--- src/rtl/io_handover_ctrl_if.sv ---
// Wishbone classic slave bundle for io_handover_ctrl.
//   master : drives stb/cyc/we/sel/adr/dat_i, receives ack/dat_o
//   slave  : the register block (io_handover_ctrl)
interface io_handover_ctrl_if;
    logic        wbs_stb_i;
    logic        wbs_cyc_i;
    logic        wbs_we_i;
    logic [3:0]  wbs_sel_i;
    logic [31:0] wbs_adr_i;
    logic [31:0] wbs_dat_i;
    logic        wbs_ack_o;
    logic [31:0] wbs_dat_o;

    modport master (
        output wbs_stb_i, wbs_cyc_i, wbs_we_i, wbs_sel_i, wbs_adr_i, wbs_dat_i,
        input  wbs_ack_o, wbs_dat_o
    );

    modport slave (
        input  wbs_stb_i, wbs_cyc_i, wbs_we_i, wbs_sel_i, wbs_adr_i, wbs_dat_i,
        output wbs_ack_o, wbs_dat_o
    );
endinterface

--- src/rtl/io_handover_ctrl.sv ---
// io_handover_ctrl
// Shares a group of NPADS user pads between soc_core and a Wishbone host.
// Every ownership change passes through a guard interval with all pads
// tristated so the two drivers never overlap.
// Ports:
//   wb_clk_i, wb_rst_i      : clock, async active-high reset
//   wb (slave modport)      : Wishbone classic register access
//   core_out/core_oeb       : pad drive / active-low enable from soc_core
//   pad_in                  : raw io_in from the pads
//   pad_out/pad_oeb         : muxed drive to io_out/io_oeb
//   core_hold               : high while the core does not own the pads
//   handover_irq            : one-cycle pulse when a handover completes
// Registers (word index adr[4:2]):
//   0 CTRL {guard[15:8], req_host[0]}, 1 HOST_OUT, 2 HOST_OEB,
//   3 STATUS {owner_is_host, state[1:0]}, 4 PAD_IN (synchronized)
module io_handover_ctrl #(
    parameter int          NPADS     = 24,
    parameter logic [31:0] BASE_ADR  = 32'h3000_0000,
    parameter logic [7:0]  GUARD_DEF = 8'd4
) (
    input  logic             wb_clk_i,
    input  logic             wb_rst_i,
    io_handover_ctrl_if.slave wb,
    input  logic [NPADS-1:0] core_out,
    input  logic [NPADS-1:0] core_oeb,
    input  logic [NPADS-1:0] pad_in,
    output logic [NPADS-1:0] pad_out,
    output logic [NPADS-1:0] pad_oeb,
    output logic             core_hold,
    output logic             handover_irq
);

    typedef enum logic [1:0] {
        S_CORE    = 2'd0,
        S_DRAIN_H = 2'd1,
        S_HOST    = 2'd2,
        S_DRAIN_C = 2'd3
    } state_t;

    state_t           r_state;
    logic [7:0]       r_cnt;
    logic             r_irq;
    logic             r_req;
    logic [7:0]       r_guard;
    logic [NPADS-1:0] r_host_out;
    logic [NPADS-1:0] r_host_oeb;
    logic [NPADS-1:0] r_sync1;
    logic [NPADS-1:0] r_sync2;
    logic             r_ack;
    logic [31:0]      r_dat;

    logic             w_match;
    logic             w_acc;
    logic             w_wr;
    logic [2:0]       w_idx;
    logic             w_req_new;
    logic [7:0]       w_guard_new;
    logic [NPADS-1:0] w_hout_new;
    logic [NPADS-1:0] w_hoeb_new;
    logic [31:0]      w_rdata;
    logic             w_unused;

    assign w_match = (wb.wbs_adr_i[31:5] == BASE_ADR[31:5]);
    // Gating on ~r_ack makes a held strobe ack every other cycle.
    assign w_acc   = wb.wbs_stb_i & wb.wbs_cyc_i & w_match & ~r_ack;
    assign w_wr    = w_acc & wb.wbs_we_i;
    assign w_idx   = wb.wbs_adr_i[4:2];
    assign w_unused = ^{wb.wbs_adr_i[1:0], wb.wbs_dat_i};

    // Byte-lane merged write values
    always_comb begin
        w_req_new   = r_req;
        w_guard_new = r_guard;
        if (wb.wbs_sel_i[0]) w_req_new   = wb.wbs_dat_i[0];
        if (wb.wbs_sel_i[1]) w_guard_new = wb.wbs_dat_i[15:8];
    end

    for (genvar i = 0; i < NPADS; i++) begin : g_merge
        assign w_hout_new[i] = wb.wbs_sel_i[i/8] ? wb.wbs_dat_i[i] : r_host_out[i];
        assign w_hoeb_new[i] = wb.wbs_sel_i[i/8] ? wb.wbs_dat_i[i] : r_host_oeb[i];
    end

    always_comb begin
        w_rdata = 32'd0;
        case (w_idx)
            3'd0:    w_rdata = {16'd0, r_guard, 7'd0, r_req};
            3'd1:    w_rdata = 32'(r_host_out);
            3'd2:    w_rdata = 32'(r_host_oeb);
            3'd3:    w_rdata = {29'd0, (r_state == S_HOST), r_state};
            3'd4:    w_rdata = 32'(r_sync2);
            default: w_rdata = 32'd0;
        endcase
    end

    // Bus side: ack/read data registered, writes land on the ack edge
    always_ff @(posedge wb_clk_i or posedge wb_rst_i) begin
        if (wb_rst_i) begin
            r_ack      <= 1'b0;
            r_dat      <= 32'd0;
            r_req      <= 1'b0;
            r_guard    <= GUARD_DEF;
            r_host_out <= '0;
            r_host_oeb <= '1;
        end else begin
            r_ack <= w_acc;
            r_dat <= w_acc ? w_rdata : 32'd0;
            if (w_wr) begin
                case (w_idx)
                    3'd0: begin
                        r_req   <= w_req_new;
                        r_guard <= w_guard_new;
                    end
                    3'd1:    r_host_out <= w_hout_new;
                    3'd2:    r_host_oeb <= w_hoeb_new;
                    default: ;
                endcase
            end
        end
    end

    always_ff @(posedge wb_clk_i or posedge wb_rst_i) begin
        if (wb_rst_i) begin
            r_sync1 <= '0;
            r_sync2 <= '0;
        end else begin
            r_sync1 <= pad_in;
            r_sync2 <= r_sync1;
        end
    end

    // Ownership FSM. cnt counts guard..0, so a drain lasts guard+1 cycles.
    // A request flip during a drain restarts the opposite drain in full.
    always_ff @(posedge wb_clk_i or posedge wb_rst_i) begin
        if (wb_rst_i) begin
            r_state <= S_CORE;
            r_cnt   <= 8'd0;
            r_irq   <= 1'b0;
        end else begin
            r_irq <= 1'b0;
            case (r_state)
                S_CORE: begin
                    if (r_req) begin
                        r_state <= S_DRAIN_H;
                        r_cnt   <= r_guard;
                    end
                end
                S_DRAIN_H: begin
                    if (!r_req) begin
                        r_state <= S_DRAIN_C;
                        r_cnt   <= r_guard;
                    end else if (r_cnt == 8'd0) begin
                        r_state <= S_HOST;
                        r_irq   <= 1'b1;
                    end else begin
                        r_cnt <= r_cnt - 8'd1;
                    end
                end
                S_HOST: begin
                    if (!r_req) begin
                        r_state <= S_DRAIN_C;
                        r_cnt   <= r_guard;
                    end
                end
                S_DRAIN_C: begin
                    if (r_req) begin
                        r_state <= S_DRAIN_H;
                        r_cnt   <= r_guard;
                    end else if (r_cnt == 8'd0) begin
                        r_state <= S_CORE;
                        r_irq   <= 1'b1;
                    end else begin
                        r_cnt <= r_cnt - 8'd1;
                    end
                end
                default: r_state <= S_CORE;
            endcase
        end
    end

    // Pad mux straight off the state flop so reset reclaims the pads at once
    always_comb begin
        pad_out = '0;
        pad_oeb = '1;
        case (r_state)
            S_CORE: begin
                pad_out = core_out;
                pad_oeb = core_oeb;
            end
            S_HOST: begin
                pad_out = r_host_out;
                pad_oeb = r_host_oeb;
            end
            default: begin
                pad_out = '0;
                pad_oeb = '1;
            end
        endcase
    end

    assign core_hold    = (r_state != S_CORE);
    assign handover_irq = r_irq;
    assign wb.wbs_ack_o = r_ack;
    assign wb.wbs_dat_o = r_dat;

endmodule
--- src/flat_wrapper.sv ---
// flat-port wrapper written by rule: the top's interface ports become plain ports
module io_handover_ctrl_flat 
#(
    parameter int          NPADS     = 24,
    parameter logic [31:0] BASE_ADR  = 32'h3000_0000,
    parameter logic [7:0]  GUARD_DEF = 8'd4
)
  (wb_clk_i, wb_rst_i, core_out, core_oeb, pad_in, pad_out, pad_oeb, core_hold, handover_irq, wb_wbs_stb_i, wb_wbs_cyc_i, wb_wbs_we_i, wb_wbs_sel_i, wb_wbs_adr_i, wb_wbs_dat_i, wb_wbs_ack_o, wb_wbs_dat_o);
  io_handover_ctrl_if wb_i ();
  input  logic wb_clk_i;
  input  logic wb_rst_i;
  input  logic [NPADS-1:0] core_out;
  input  logic [NPADS-1:0] core_oeb;
  input  logic [NPADS-1:0] pad_in;
  output logic [NPADS-1:0] pad_out;
  output logic [NPADS-1:0] pad_oeb;
  output logic core_hold;
  output logic handover_irq;
  input wire logic [$bits(wb_i.wbs_stb_i)-1:0] wb_wbs_stb_i;
  input wire logic [$bits(wb_i.wbs_cyc_i)-1:0] wb_wbs_cyc_i;
  input wire logic [$bits(wb_i.wbs_we_i)-1:0] wb_wbs_we_i;
  input wire logic [$bits(wb_i.wbs_sel_i)-1:0] wb_wbs_sel_i;
  input wire logic [$bits(wb_i.wbs_adr_i)-1:0] wb_wbs_adr_i;
  input wire logic [$bits(wb_i.wbs_dat_i)-1:0] wb_wbs_dat_i;
  output wire logic [$bits(wb_i.wbs_ack_o)-1:0] wb_wbs_ack_o;
  output wire logic [$bits(wb_i.wbs_dat_o)-1:0] wb_wbs_dat_o;
  assign wb_i.wbs_stb_i = wb_wbs_stb_i;
  assign wb_i.wbs_cyc_i = wb_wbs_cyc_i;
  assign wb_i.wbs_we_i = wb_wbs_we_i;
  assign wb_i.wbs_sel_i = wb_wbs_sel_i;
  assign wb_i.wbs_adr_i = wb_wbs_adr_i;
  assign wb_i.wbs_dat_i = wb_wbs_dat_i;
  assign wb_wbs_ack_o = wb_i.wbs_ack_o;
  assign wb_wbs_dat_o = wb_i.wbs_dat_o;
  io_handover_ctrl #(.NPADS(NPADS), .BASE_ADR(BASE_ADR), .GUARD_DEF(GUARD_DEF)) u_core (.wb_clk_i(wb_clk_i), .wb_rst_i(wb_rst_i), .wb(wb_i), .core_out(core_out), .core_oeb(core_oeb), .pad_in(pad_in), .pad_out(pad_out), .pad_oeb(pad_oeb), .core_hold(core_hold), .handover_irq(handover_irq));
endmodule
--- config.mk ---
export PLATFORM = ihp-sg13g2
export DESIGN_NAME = io_handover_ctrl_flat
export DESIGN_NICKNAME = d
export VERILOG_FILES = /design/src/rtl/io_handover_ctrl_if.sv /design/src/rtl/io_handover_ctrl.sv /design/src/flat_wrapper.sv
export SDC_FILE = /design/constraint.sdc
export NUM_CORES = 1
export LEC_CHECK = 0
export BUFFER_PORTS_ARGS = -buffer_cell sg13g2_buf_2
export CAP_MARGIN = 20
export CORE_ASPECT_RATIO = 1.25
export CORE_MARGIN = 24
export CORE_UTILIZATION = 30
export CTS_BUF_LIST = sg13g2_buf_4 sg13g2_buf_8
export DETAILED_ROUTE_END_ITERATION = 12
export HOLD_SLACK_MARGIN = 0.06
export PLACE_DENSITY = 0.6
export SYNTH_ARGS = -nofsm -noshare
export SYNTH_HDL_FRONTEND = slang
export SYNTH_SLANG_ARGS = --single-unit
--- constraint.sdc ---
create_clock -name wb_clk_i -period 8.86 [get_ports wb_clk_i]
set_input_delay 0.886 -clock wb_clk_i [delete_from_list [all_inputs] [get_ports wb_clk_i]]
set_output_delay 0.886 -clock wb_clk_i [all_outputs]
set_load 0.01 [all_outputs]
--- ihp-sg13g2_excerpts/config.mk ---
# From ihp-sg13g2/config.mk (excerpt)
# A value set with ?= is a default, which the design's own settings replace.
export DONT_USE_CELLS += \
sg13g2_lgcp_1 \
sg13g2_sighold \
sg13g2_slgcp_1 \
sg13g2_dfrbp_2
export IO_PLACER_V ?= Metal2
export IO_PLACER_H ?= Metal3
export MIN_ROUTING_LAYER    ?= Metal2
export MAX_ROUTING_LAYER    ?= Metal5
--- ihp-sg13g2_excerpts/tech.lef ---
# From ihp-sg13g2/lef/sg13g2_tech.lef (excerpt)
LAYER Metal2
  TYPE ROUTING ;
  DIRECTION VERTICAL ;
  PITCH 0.48 ;
  WIDTH 0.20 ;
END Metal2
LAYER Metal3
  TYPE ROUTING ;
  DIRECTION HORIZONTAL ;
  PITCH 0.42 ;
  WIDTH 0.20 ;
END Metal3
LAYER Metal4
  TYPE ROUTING ;
  DIRECTION VERTICAL ;
  PITCH 0.48 ;
  WIDTH 0.20 ;
END Metal4
LAYER Metal5
  TYPE ROUTING ;
  DIRECTION HORIZONTAL ;
  PITCH 0.42 ;
  WIDTH 0.20 ;
END Metal5
# From ihp-sg13g2/lef/sg13g2_stdcell.lef (excerpt)
SITE CoreSite
  CLASS CORE ;
  SIZE 0.48 BY 3.78 ;
END CoreSite
--- ihp-sg13g2_excerpts/setRC.tcl ---
# From ihp-sg13g2/setRC.tcl (excerpt)
# Resistance in kohm and capacitance in pF, per um of wire. Final timing uses extracted values instead.
set_layer_rc -layer Metal2 -resistance 2.53519E-03 -capacitance 1.69121E-04
set_layer_rc -layer Metal3 -resistance 1.54329E-03 -capacitance 1.82832E-04
set_layer_rc -layer Metal4 -resistance 6.31424E-04 -capacitance 1.66454E-04
set_layer_rc -layer Metal5 -resistance 6.84051E-04 -capacitance 8.57431E-05
set_wire_rc -signal -resistance 2.07259E-03 -capacitance 1.73072E-04
set_wire_rc -clock -resistance 2.48603E-03 -capacitance 1.44812E-04
--- ihp-sg13g2_excerpts/cells.lib ---
/* An excerpt, not the whole library; the values are those that the flow read. It holds, for a
   selection of cell families, the type with the most total area after synthesis of the first run.
   It also covers part of the worst setup path after layout of the first run. Some of that path's
   arcs have their delay table, with only the index points near the path's slews and loads. Of an
   arc's conditions, only those that set its delay on the path are kept. The other tables are
   samples, cut to their first index points. Everything else is left out. */
/* ihp-sg13g2/lib/sg13g2_stdcell_typ_1p20V_25C.lib */
library (sg13g2_stdcell_typ_1p20V_25C) {
  delay_model : table_lookup;
  capacitive_load_unit (1,pf);
  leakage_power_unit : "1pW";
  time_unit : "1ns";
  voltage_unit : "1V";
  nom_temperature : 25;
  nom_voltage : 1.2;
  operating_conditions (sg13g2_stdcell_typ_1p20V_25C) {
    process : 1;
    temperature : 25;
    voltage : 1.2;
  }
  power_lut_template (POWER_7x7ds1) {
    variable_1 : input_transition_time;
    variable_2 : total_output_net_capacitance;
  }
  lu_table_template (TIMING_DELAY_7x7ds1) {
    variable_1 : input_net_transition;
    variable_2 : total_output_net_capacitance;
  }
  power_lut_template (passive_POWER_7x1ds1) {
    variable_1 : input_transition_time;
  }
  cell (sg13g2_a21oi_1) {
    area : 9.072;
    cell_leakage_power : 114.477;
    pin (Y) {
      direction : "output";
      function : "!((A1*A2)+B1)";
    }
    pin (A1) {
      direction : "input";
      capacitance : 0.00301392;
    }
    pin (A2) {
      direction : "input";
      capacitance : 0.00304949;
    }
    pin (B1) {
      direction : "input";
      capacitance : 0.00287829;
    }
  }
  cell (sg13g2_buf_1) {
    area : 7.2576;
    pin (X) {
      direction : "output";
      function : "A";
      timing () {
        related_pin : "A";
        timing_sense : positive_unate;
        timing_type : combinational;
        cell_rise (TIMING_DELAY_7x7ds1) {
          index_1 ("0.0966, 0.174, 0.3294");
          index_2 ("0.001, 0.0234, 0.039, 0.0648");
          values ( \
            "0.0829743, 0.149228, 0.192875, 0.26469", \
            "0.103788, 0.170779, 0.214343, 0.286279", \
            "0.132908, 0.202704, 0.246186, 0.317797" \
          );
        }
      }
    }
    pin (A) {
      direction : "input";
      capacitance : 0.00226339;
    }
  }
  cell (sg13g2_dfrbpq_1) {
    area : 48.9888;
    cell_leakage_power : 510.516;
    pin (Q) {
      direction : "output";
      function : "IQ";
      timing () {
        related_pin : "CLK";
        timing_sense : non_unate;
        timing_type : rising_edge;
        cell_rise (TIMING_DELAY_7x7ds1) {
          index_1 ("0.0186, 0.0966");
          index_2 ("0.039, 0.0648");
          values ( \
            "0.264872, 0.336742", \
            "0.303134, 0.374646" \
          );
        }
      }
    }
    pin (CLK) {
      direction : "input";
      capacitance : 0.00276968;
      internal_power () {
        rise_power (passive_POWER_7x1ds1) {
          index_1 ("0.0186, 0.0966, 0.174");
          values ( \
            "0.0110468, 0.0106605, 0.0106869" \
          );
        }
      }
    }
    pin (D) {
      direction : "input";
      capacitance : 0.00141962;
    }
    pin (RESET_B) {
      direction : "input";
      capacitance : 0.00508666;
    }
    ff (IQ,IQN) {
      clear : "RESET_B'";
      clocked_on : "CLK";
      next_state : "D";
    }
  }
  cell (sg13g2_mux2_1) {
    area : 18.144;
    cell_leakage_power : 246.339;
    pin (X) {
      direction : "output";
      function : "(!S*A0)+(S*A1)";
      internal_power () {
        related_pin : "S";
        rise_power (POWER_7x7ds1) {
          index_1 ("0.0186, 0.0966");
          index_2 ("0.001, 0.0234, 0.039");
          values ( \
            "0.00907677, 0.00945737, 0.00948487", \
            "0.00898543, 0.00934673, 0.00940513" \
          );
        }
      }
    }
    pin (A0) {
      direction : "input";
      capacitance : 0.00278055;
    }
    pin (A1) {
      direction : "input";
      capacitance : 0.00288461;
    }
    pin (S) {
      direction : "input";
      capacitance : 0.00505031;
    }
  }
  cell (sg13g2_nand2_1) {
    area : 7.2576;
    cell_leakage_power : 81.2456;
    pin (Y) {
      direction : "output";
      function : "!(A*B)";
      timing () {
        related_pin : "B";
        timing_sense : negative_unate;
        timing_type : combinational;
        cell_fall (TIMING_DELAY_7x7ds1) {
          index_1 ("0.0186, 0.0966, 0.174");
          index_2 ("0.001, 0.0234");
          values ( \
            "0.0350609, 0.128175", \
            "0.0596944, 0.16506", \
            "0.0739712, 0.196359" \
          );
        }
      }
    }
    pin (A) {
      direction : "input";
      capacitance : 0.00288593;
    }
    pin (B) {
      direction : "input";
      capacitance : 0.00297812;
    }
  }
  cell (sg13g2_o21ai_1) {
    area : 9.072;
    cell_leakage_power : 126.64;
    pin (Y) {
      direction : "output";
      function : "!((A1+A2)*B1)";
      timing () {
        related_pin : "B1";
        timing_sense : negative_unate;
        timing_type : combinational;
        when : "(!A1 * A2)";
        cell_rise (TIMING_DELAY_7x7ds1) {
          index_1 ("0.0186, 0.0966");
          index_2 ("0.001, 0.0234");
          values ( \
            "0.0262113, 0.103863", \
            "0.049992, 0.147256" \
          );
        }
      }
    }
    pin (A1) {
      direction : "input";
      capacitance : 0.00337155;
    }
    pin (A2) {
      direction : "input";
      capacitance : 0.0033406;
    }
    pin (B1) {
      direction : "input";
      capacitance : 0.00320963;
    }
  }
}
**The excerpt's cells in the synthesized netlist of the first run**

Cells by type:

| cell type | number | area of all instances (sq um) |
|---|---|---|
| dfrbpq_1 | 141 | 6,907.4 |
| mux2_1 | 61 | 1,106.8 |
| nand2_1 | 108 | 783.8 |
| a21oi_1 | 60 | 544.3 |
| o21ai_1 | 38 | 344.7 |
| buf_1 | 36 | 261.3 |
| types not in the excerpt (24) | 230 | 2,176.4 |
| total | 674 | 12,124.8 |

**Cell delays on the worst setup path of the routed design of the first run**

Loads are pin plus wire capacitance. Wire resistance can move a delay away from a plain table lookup.

- Path type: reg-to-output
- Clock arrival at the launching flip-flop: 0.2988 ns

Arc by arc:

| cell type | arc | edges | input wire delay (ns) | input transition (ns) | load (pF) | arc delay (ns) | arrival at the output (ns) |
|---|---|---|---|---|---|---|---|
| dfrbpq_1 | CLK to Q | rise to rise | 0.0000 | 0.0234 | 0.0477 | 0.2907 | 0.5895 |
| buf_1 | A to X | rise to rise | 0.0006 | 0.1979 | 0.0392 | 0.2190 | 0.8090 |
| buf_1 | A to X | rise to rise | 0.0018 | 0.1657 | 0.0253 | 0.1735 | 0.9842 |
| buf_1 | A to X | rise to rise | 0.0004 | 0.1099 | 0.0314 | 0.1752 | 1.1598 |
| buf_1 | A to X | rise to rise | 0.0001 | 0.1339 | 0.0278 | 0.1718 | 1.3316 |
| nand2_1 | B to Y | rise to fall | 0.0003 | 0.1197 | 0.0071 | 0.0938 | 1.4257 |
| o21ai_1 | B1 to Y | fall to rise | 0.0001 | 0.0604 | 0.0046 | 0.0529 | 1.4787 |
| nand2_1 | B to Y | rise to fall | 0.0000 | 0.0838 | 0.0046 | 0.0722 | 1.5509 |
| buf_2 | A to X | fall to fall | 0.0000 | 0.0597 | 0.0142 | 0.0979 | 1.6489 |

- Data arrival time: 1.6491 ns
- Data required time: 7.9740 ns
- Path slack: 6.3249 ns

==> results of run 1 <==
worst max path at each step:
stage / startpoint / end / slack (ns) / depth (start not counted)
2_1_floorplan: wb_rst_i / u_core.handover_irq / 5.36 / 1
3_3_place_gp: wb_wbs_adr_i[25] / u_core.r_host_out[16] / 6.10 / 5
3_5_place_dp: wb_wbs_adr_i[25] / u_core.r_host_out[18] / 6.08 / 5
4_1_cts: u_core.r_state[1] / pad_oeb[16] / 6.29 / 8
5_1_grt: u_core.r_state[1] / pad_oeb[16] / 6.14 / 8
6_report: u_core.r_state[1] / pad_oeb[16] / 6.32 / 8
Yosys cell counts (4+ instances only):
library cell	instances
dfrbpq_1	141
nand2_1	108
nor4_2	5
mux2_1	61
a21oi_1	60
buf_1	36
buf_8	5
nand4_1	11
buf_2	14
nand2b_1	33
a22oi_1	22
o21ai_1	38
nor4_1	9
and4_1	5
nor3_1	8
buf_4	4
nand3_1	10
inv_1	49
or2_1	17
nor2_1	20
state kept, by name (all words and copies together), names as in the netlist:
register / flops
u_core.wb.wbs_ack_o: 1
u_core.r_state: 2
u_core.r_req: 1
u_core.r_host_out: 24
u_core.r_sync2: 24
u_core.handover_irq: 1
u_core.r_host_oeb: 24
u_core.r_cnt: 8
u_core.r_guard: 8
u_core.wb.wbs_dat_o: 24
u_core.r_sync1: 24
cell usage in the layout (no fill, tap or decap), drive strengths merged:
master,count
buf,323
dfrbpq,141
or2,17
nor2,21
nand3,10
nand4,11
and3,1
tielo,8
nor2b,6
xnor2,2
xor2,1
nand3b,2
a21oi,60
nand2b,33
mux2,61
and4,5
a22oi,22
or4,1
o21ai,38
nor4,14
nor3,8
inv,62
and2,3
nand2,108
final cells by class:
| type | instances | share of cell area (%) |
|---|---|---|
| inverter | 49 | 1.75 |
| multi-input combinational | 424 | 28.8 |
| clock inverter | 13 | 0.465 |
| tie | 8 | 0.382 |
| clock buffer | 49 | 7.60 |
| sequential | 141 | 45.4 |
| timing repair buffer | 274 | 15.6 |
metal layers:
metal / track usage, % / up-vias
Metal3: 9.24 / 94
Metal2: 17.8 / 2461
Metal5: 0 / -
Metal4: 0.185 / 0
Metal1: - / 2915
logic make-up (layout without fill, tap and decap cells):
| logic type | after synthesis | in the layout | synth area share [%] |
|---|---|---|---|
| mux | 61 | 61 | 9.13 |
| compound gates | 120 | 120 | 9.30 |
| other cells | 1 | 8 | 0.0599 |
| simple gates | 240 | 240 | 17.3 |
| buf+inv | 108 | 385 | 6.85 |
| flops | 141 | 141 | 57.0 |
| xor+xnor | 3 | 3 | 0.359 |
power groups by stage:
stage                     Sequential (mW)  Clock, mW  Combinational, mW
after global routing                0.867      0.650             0.0753
final                               0.867      0.614             0.0685
after detailed placement            0.873          0             0.0685
after floorplan                     0.878          0             0.0309
after global placement              0.873          0             0.0676
after CTS                           0.867      0.620             0.0687
==> impl_metrics.env, run 1 <==
export IMPL_post_route_period_util_pct=28.6
export IMPL_pin_count=228
export IMPL_clkSlewWorstSetupHoldPaths_ns=0.02
export IMPL_grt_usage_pct=6.56
export IMPL_synth_cell_types=30
export IMPL_top_layer="Metal4"
export IMPL_critPathLaunchType="register"
export IMPL_hold_slack_ns=0.191
export IMPL_failed_checks="fanout limit"
export IMPL_rsz0062_at_grt="false"
export IMPL_outcome="complete, but fails checks"
export IMPL_worst_hold_path_endpoint="u_core.r_sync2[17]"
export IMPL_min_path_cells=0
export IMPL_p_leak_nw=1590
export IMPL_antenna_left=0
export IMPL_clk_latency_ns=0.30
export IMPL_tap_cells=0
export IMPL_p_switching_mw=0.242
export IMPL_die_y_um=273
export IMPL_power_density_mw_per_mm2=102
export IMPL_coreArea_sq_mm=0.0394
export IMPL_wire_per_inst_um=32.3
export IMPL_p_sw_share_pct=15.6
export IMPL_seqPwrFrac_pct=55.9
export IMPL_final_hold_viol_count=0
export IMPL_layout_cells_non_filler=958
export IMPL_hp_start="u_core.r_sync1[17]"
export IMPL_rr_startpoint="u_core.wb.wbs_ack_o"
export IMPL_power_frac_comb_pct=4.4
export IMPL_endpoint_kind="primary output"
export IMPL_fill_cells=2490
export IMPL_synthToLayoutAreaGrowth_pct=25.4
export IMPL_internal_power_mw=1.31
export IMPL_drv_fanout=1
export IMPL_antenna_found_initial=0
export IMPL_slew_viol_final=0
export IMPL_fin_crit_ns=2.54
export IMPL_yosysWarnings=1
export IMPL_grt_start_max_net_pins=17
export IMPL_cp_common_cell="buf_1"
export IMPL_cts_root_buf="buf_8"
export IMPL_wl_metal4_um=843
export IMPL_cts_tree="done"
export IMPL_drive_above_1_share_pct=27.8
export IMPL_ys_seq_elements=141
export IMPL_detailed_place_area_sq_mm=0.0140
export IMPL_synth_avg_cell_area_sq_um=18.0
export IMPL_cts_sinks=141
export IMPL_post_place_ws_ns=6.08
export IMPL_fmax_ghz=0.394
export IMPL_row_count=58
export IMPL_synth_area_top_cells="dfrbpq_1 (57%), mux2_1 (9.1%), nand2_1 (6.5%)"
export IMPL_netlist_area_sq_mm=0.0121
export IMPL_drc=0
export IMPL_overflow=0
export IMPL_utilization_pct=38.6
export IMPL_regToRegSetupSlack_ns=7.10
export IMPL_r2r_end="u_core.r_host_out[18]"
export IMPL_synth_top_area_share_pct=57.0
export IMPL_seq_area_frac_synth_pct=57.0
export IMPL_cp_max_fo=8
export IMPL_critPathTopFamily="buffers and inverters"
export IMPL_multi_input_area_sq_mm=0.00438
export IMPL_cts_buffers=49
export IMPL_place_congestion=0.538
export IMPL_critPathBufInv=5
export IMPL_dp_cells=896
export IMPL_vdd_ir_drop_max_mv=2.26
export IMPL_viasPerCell=5.71
export IMPL_maxCapViolCount=0
export IMPL_cts_buffer_depth=3
export IMPL_hpwl_mm=24.9
export IMPL_critical_path_class="register to primary output"
export IMPL_rr_worst_depth=4
export IMPL_dieWidth_um=228
export IMPL_vias=5470
export IMPL_grt_pass1_wl_mm=44.1
export IMPL_synthFlopType="dfrbpq_1"
export IMPL_post_cts_setup_buffers=0
export IMPL_finalSetupViolations=0
export IMPL_seq_area_sq_mm=0.00691
export IMPL_wl_metal3_mm=11.9
export IMPL_drt_initial_drc_count=243
export IMPL_dieArea_sq_mm=0.0621
export IMPL_nets=1092
export IMPL_initial_core_util_pct=30.8
export IMPL_fin_area_sq_mm=0.0152
export IMPL_setup_tns_ns=0
export IMPL_fin_ws_ns=6.32
export IMPL_p_clk_share_pct=39.6
export IMPL_first_pass_iters=4
export IMPL_arrival_ns=1.65
export IMPL_port_buffers=208
export IMPL_grt_pass1_vias=5589
export IMPL_cts_hold_fix_buffers=0
export IMPL_n_antenna_cell=0
export IMPL_drt_wl_total_mm=31.0
export IMPL_cp_required_ns=7.97
export IMPL_cts_resized=0
export IMPL_p_total_mw=1.55
export IMPL_metal2_length_mm=18.2
export IMPL_slew_headroom_pct=65.6
export IMPL_htree_levels=5
export IMPL_slowest_delay_ns=0.29
export IMPL_fin_skew_ns=0.00425
export IMPL_netlist_top_cell_by_area="dfrbpq_1"
export IMPL_critPathSlowestCell="dfrbpq_1"
export IMPL_hp_class="register to register"
export IMPL_crit_chain="buf_1 -> buf_1 -> buf_1 -> buf_1 -> nand2_1 -> o21ai_1 -> nand2_1 -> buf_2"
export IMPL_tightest_slew_ns=0.863
export IMPL_synthCells=674
Power figures use the tool's default switching activity.
==> run 2: changes to the inputs <==
--- a/config.mk
+++ b/config.mk
@@ -5,6 +5,7 @@
 export SDC_FILE = /design/constraint.sdc
 export NUM_CORES = 1
 export LEC_CHECK = 0
+export ABC_AREA = 1
 export BUFFER_PORTS_ARGS = -buffer_cell sg13g2_buf_2
 export CAP_MARGIN = 20
 export CORE_ASPECT_RATIO = 1.25
@@ -13,7 +14,7 @@
 export CTS_BUF_LIST = sg13g2_buf_4 sg13g2_buf_8
 export DETAILED_ROUTE_END_ITERATION = 12
 export HOLD_SLACK_MARGIN = 0.06
-export PLACE_DENSITY = 0.6
+export PLACE_DENSITY = 0.61
 export SYNTH_ARGS = -nofsm -noshare
 export SYNTH_HDL_FRONTEND = slang
 export SYNTH_SLANG_ARGS = --single-unit
==> constraint.sdc (replaced) <==
create_clock -name wb_clk_i -period 2.45 [get_ports wb_clk_i]
set_input_delay 0.245 -clock wb_clk_i [delete_from_list [all_inputs] [get_ports wb_clk_i]]
set_output_delay 0.245 -clock wb_clk_i [all_outputs]
set_load 0.01 [all_outputs]
==> impl_metrics.env, run 2 <==
export IMPL_outcome="complete, but fails checks"
export IMPL_failed_checks="fanout limit"
export IMPL_synthCells=755
export IMPL_wire_per_inst_um=29.7
export IMPL_cts_tree="done"
export IMPL_synth_cell_types=29
export IMPL_seq_area_frac_synth_pct=57.3
export IMPL_synth_top_area_share_pct=57.3
export IMPL_drc=0
export IMPL_ys_seq_elements=141
export IMPL_slew_headroom_pct=79.5
export IMPL_cts_sinks=141
export IMPL_fin_skew_ns=0.0127
export IMPL_drive_above_1_share_pct=25.9
export IMPL_antenna_left=0
export IMPL_cp_required_ns=2.20
export IMPL_vias=6120
export IMPL_row_count=58
export IMPL_regToRegSetupSlack_ns=0.94
export IMPL_cp_num_cells=7
export IMPL_power_density_mw_per_mm2=351
export IMPL_utilization_pct=40.1
export IMPL_p_leak_nw=1560
export IMPL_tightest_slew_ns=0.514
export IMPL_setup_tns_ns=0
export IMPL_pin_count=228
export IMPL_synth_most_common_cell="nand2_1"
export IMPL_cp_max_fo=8
export IMPL_yosysWarnings=1
export IMPL_critPathLaunchType="register"
export IMPL_drt_initial_drc_count=332
export IMPL_die_y_um=272
export IMPL_dieWidth_um=227
export IMPL_fmax_ghz=0.519
export IMPL_overflow=0
export IMPL_dieArea_sq_mm=0.0619
export IMPL_rr_startpoint="u_core.wb.wbs_ack_o"
export IMPL_place_congestion=0.539
export IMPL_grt_pass1_vias=6287
export IMPL_vdd_ir_drop_max_mv=9.25
export IMPL_mostFrequentLayoutCell="buf_2"
export IMPL_finalSetupViolations=0
export IMPL_drv_fanout=1
export IMPL_nets=1217
export IMPL_tap_cells=0
export IMPL_crit_chain="inv_1 -> nor2_1 -> buf_1 -> buf_1 -> nand2_1 -> o21ai_1 -> buf_2"
export IMPL_worst_hold_path_endpoint="u_core.r_host_out[22]"
export IMPL_grt_usage_pct=6.97
export IMPL_synth_top_cells_by_count="nand2_1 (173), dfrbpq_1 (141), inv_1 (97)"
export IMPL_r2r_end="u_core.r_host_oeb[8]"
export IMPL_critPathSlowestCell="nor2_1"
export IMPL_antenna_found_initial=0
export IMPL_viasPerCell=5.65
export IMPL_slowest_delay_ns=0.35
export IMPL_htree_levels=5
export IMPL_grt_start_max_net_pins=17
export IMPL_post_route_period_util_pct=78.6
export IMPL_synthFlopType="dfrbpq_1"
export IMPL_drt_wl_total_mm=32.1
export IMPL_crit_start="u_core.r_state[1]"
export IMPL_final_hold_viol_count=0
export IMPL_fin_crit_ns=1.93
export IMPL_netlist_area_sq_mm=0.0121
export IMPL_min_path_cells=3
export IMPL_clk_latency_ns=0.31
export IMPL_first_pass_iters=5
export IMPL_netlist_top_cell_by_area="dfrbpq_1"
export IMPL_rr_worst_depth=8
export IMPL_layout_common_cells="buf_2 (211), nand2_1 (173), dfrbpq_1 (141)"
export IMPL_endpoint_kind="primary output"
export IMPL_coreArea_sq_mm=0.0393
export IMPL_n_antenna_cell=0
export IMPL_hpwl_mm=25.8
export IMPL_hp_class="primary input to register"
export IMPL_synth_area_top_cells="dfrbpq_1 (57%), nand2_1 (10%), a22oi_1 (4.9%)"
export IMPL_cts_buffer_depth=3
export IMPL_maxCapViolCount=0
export IMPL_hp_start="wb_wbs_dat_i[22]"
export IMPL_clkSlewWorstSetupHoldPaths_ns=0.03
export IMPL_cts_root_buf="buf_8"
export IMPL_arrival_ns=1.68
export IMPL_synth_avg_cell_area_sq_um=16.0
export IMPL_grt_pass1_wl_mm=47.4
export IMPL_port_buffers=208
export IMPL_initial_core_util_pct=30.7
export IMPL_critPathTopFamily="buffers and inverters"
export IMPL_rsz0062_at_grt="false"
export IMPL_slew_viol_final=0
export IMPL_critical_path_class="register to primary output"
export IMPL_cts_buffers=49
export IMPL_synthToLayoutAreaGrowth_pct=30.5
export IMPL_cp_common_cell="buf_1"
export IMPL_critPathBufInv=4
==> run 2: changes by cell type in the layout (fill, tap and decap cells not counted), sizes merged, moves of 11 or more <==
cell,before,now
a21oi,60,37
a22oi,22,55
buf,323,335
dlygate4sd3,0,24
inv,62,110
mux2,61,0
nand2,108,177
nand2b,33,18
nand3,10,37
nand3b,2,15
nor4,14,3
o21ai,38,55
or2,17,4
==> run 2: how the worst max path moves through the flow <==
stage,slack [ns],end
after floorplan,0.77,u_core.handover_irq
after global placement,0.76,u_core.wb.wbs_dat_o[12]
after CTS,0.44,pad_out[15]
after detailed placement,0.74,u_core.wb.wbs_dat_o[12]
after global routing,0.28,pad_out[15]
final,0.52,pad_out[15]
==> run 2: final cells by class <==
class                           instances  area [sq um]
Timing Repair Buffer                  310          2850
Fill cell                            2483         23500
Tie cell                                8          58.1
Inverter                               97           530
Sequential cell                       141          6910
Multi-Input combinational cell        465          4170
Clock inverter                         13          70.8
Clock buffer                           49          1160
==> run 2: cells by family after synthesis <==
kind of cell	count (synthesis)	share of synthesized area, %
AND/OR/NAND/NOR	310	21.7
AO/OA/AOI/OAI	151	12.3
buffers and inverters	148	8.10
flip-flops	141	57.3
XOR/XNOR	4	0.482
other	1	0.0602
==> run 2: layer usage <==
layer   track usage, %  part of all wire (%)  routed length (um)
Metal2            19.4                    59               18900
Metal3            9.53                    38               12100
Metal4               0                   3.3                1060
Metal5               0                 0.012                   4
==> run 2: power by group <==
part           switching, mW  internal (mW)
clock                  0.746           1.48
sequential           0.00510           3.09
combinational         0.0984          0.104
==> run 2: through the flow <==
| step | setup slack [ns] | cell area, sq um | power [mW] | hold slack, ns | cells |
|---|---|---|---|---|---|
| finish | 0.524 | 15700 | 5.52 | 0.123 | 1083 |
| CTS | 0.437 | 15700 | 5.54 | 0.0928 | 1083 |
| global placement | 0.758 | 14100 | 3.29 | 0.184 | 997 |
| detailed placement | 0.735 | 14100 | 3.29 | 0.184 | 997 |
| global route | 0.279 | 15700 | 5.68 | 0.0769 | 1083 |
| floorplan | 0.768 | 12100 | 3.19 | 0.184 | 762 |
==> run 2: worst register-to-register path: stages (launching register included) <==
cell and delay (ns):
dfrbpq_1 0.17, nand2b_1 0.10, nor4_1 0.14, nand2_1 0.09, nor2_1 0.22, nand4_1 0.34, buf_1 0.22, nand2_1 0.06
nand2_1 0.06
==> run 2: what timing repair did <==
item | in CTS | in global routing
endpoints found under the hold margin | 24 | 0
setup buffers | 0 | 0
resized for setup | 0 | 0
endpoints found under the setup margin | 0 | 0
hold buffers | 24 | 0
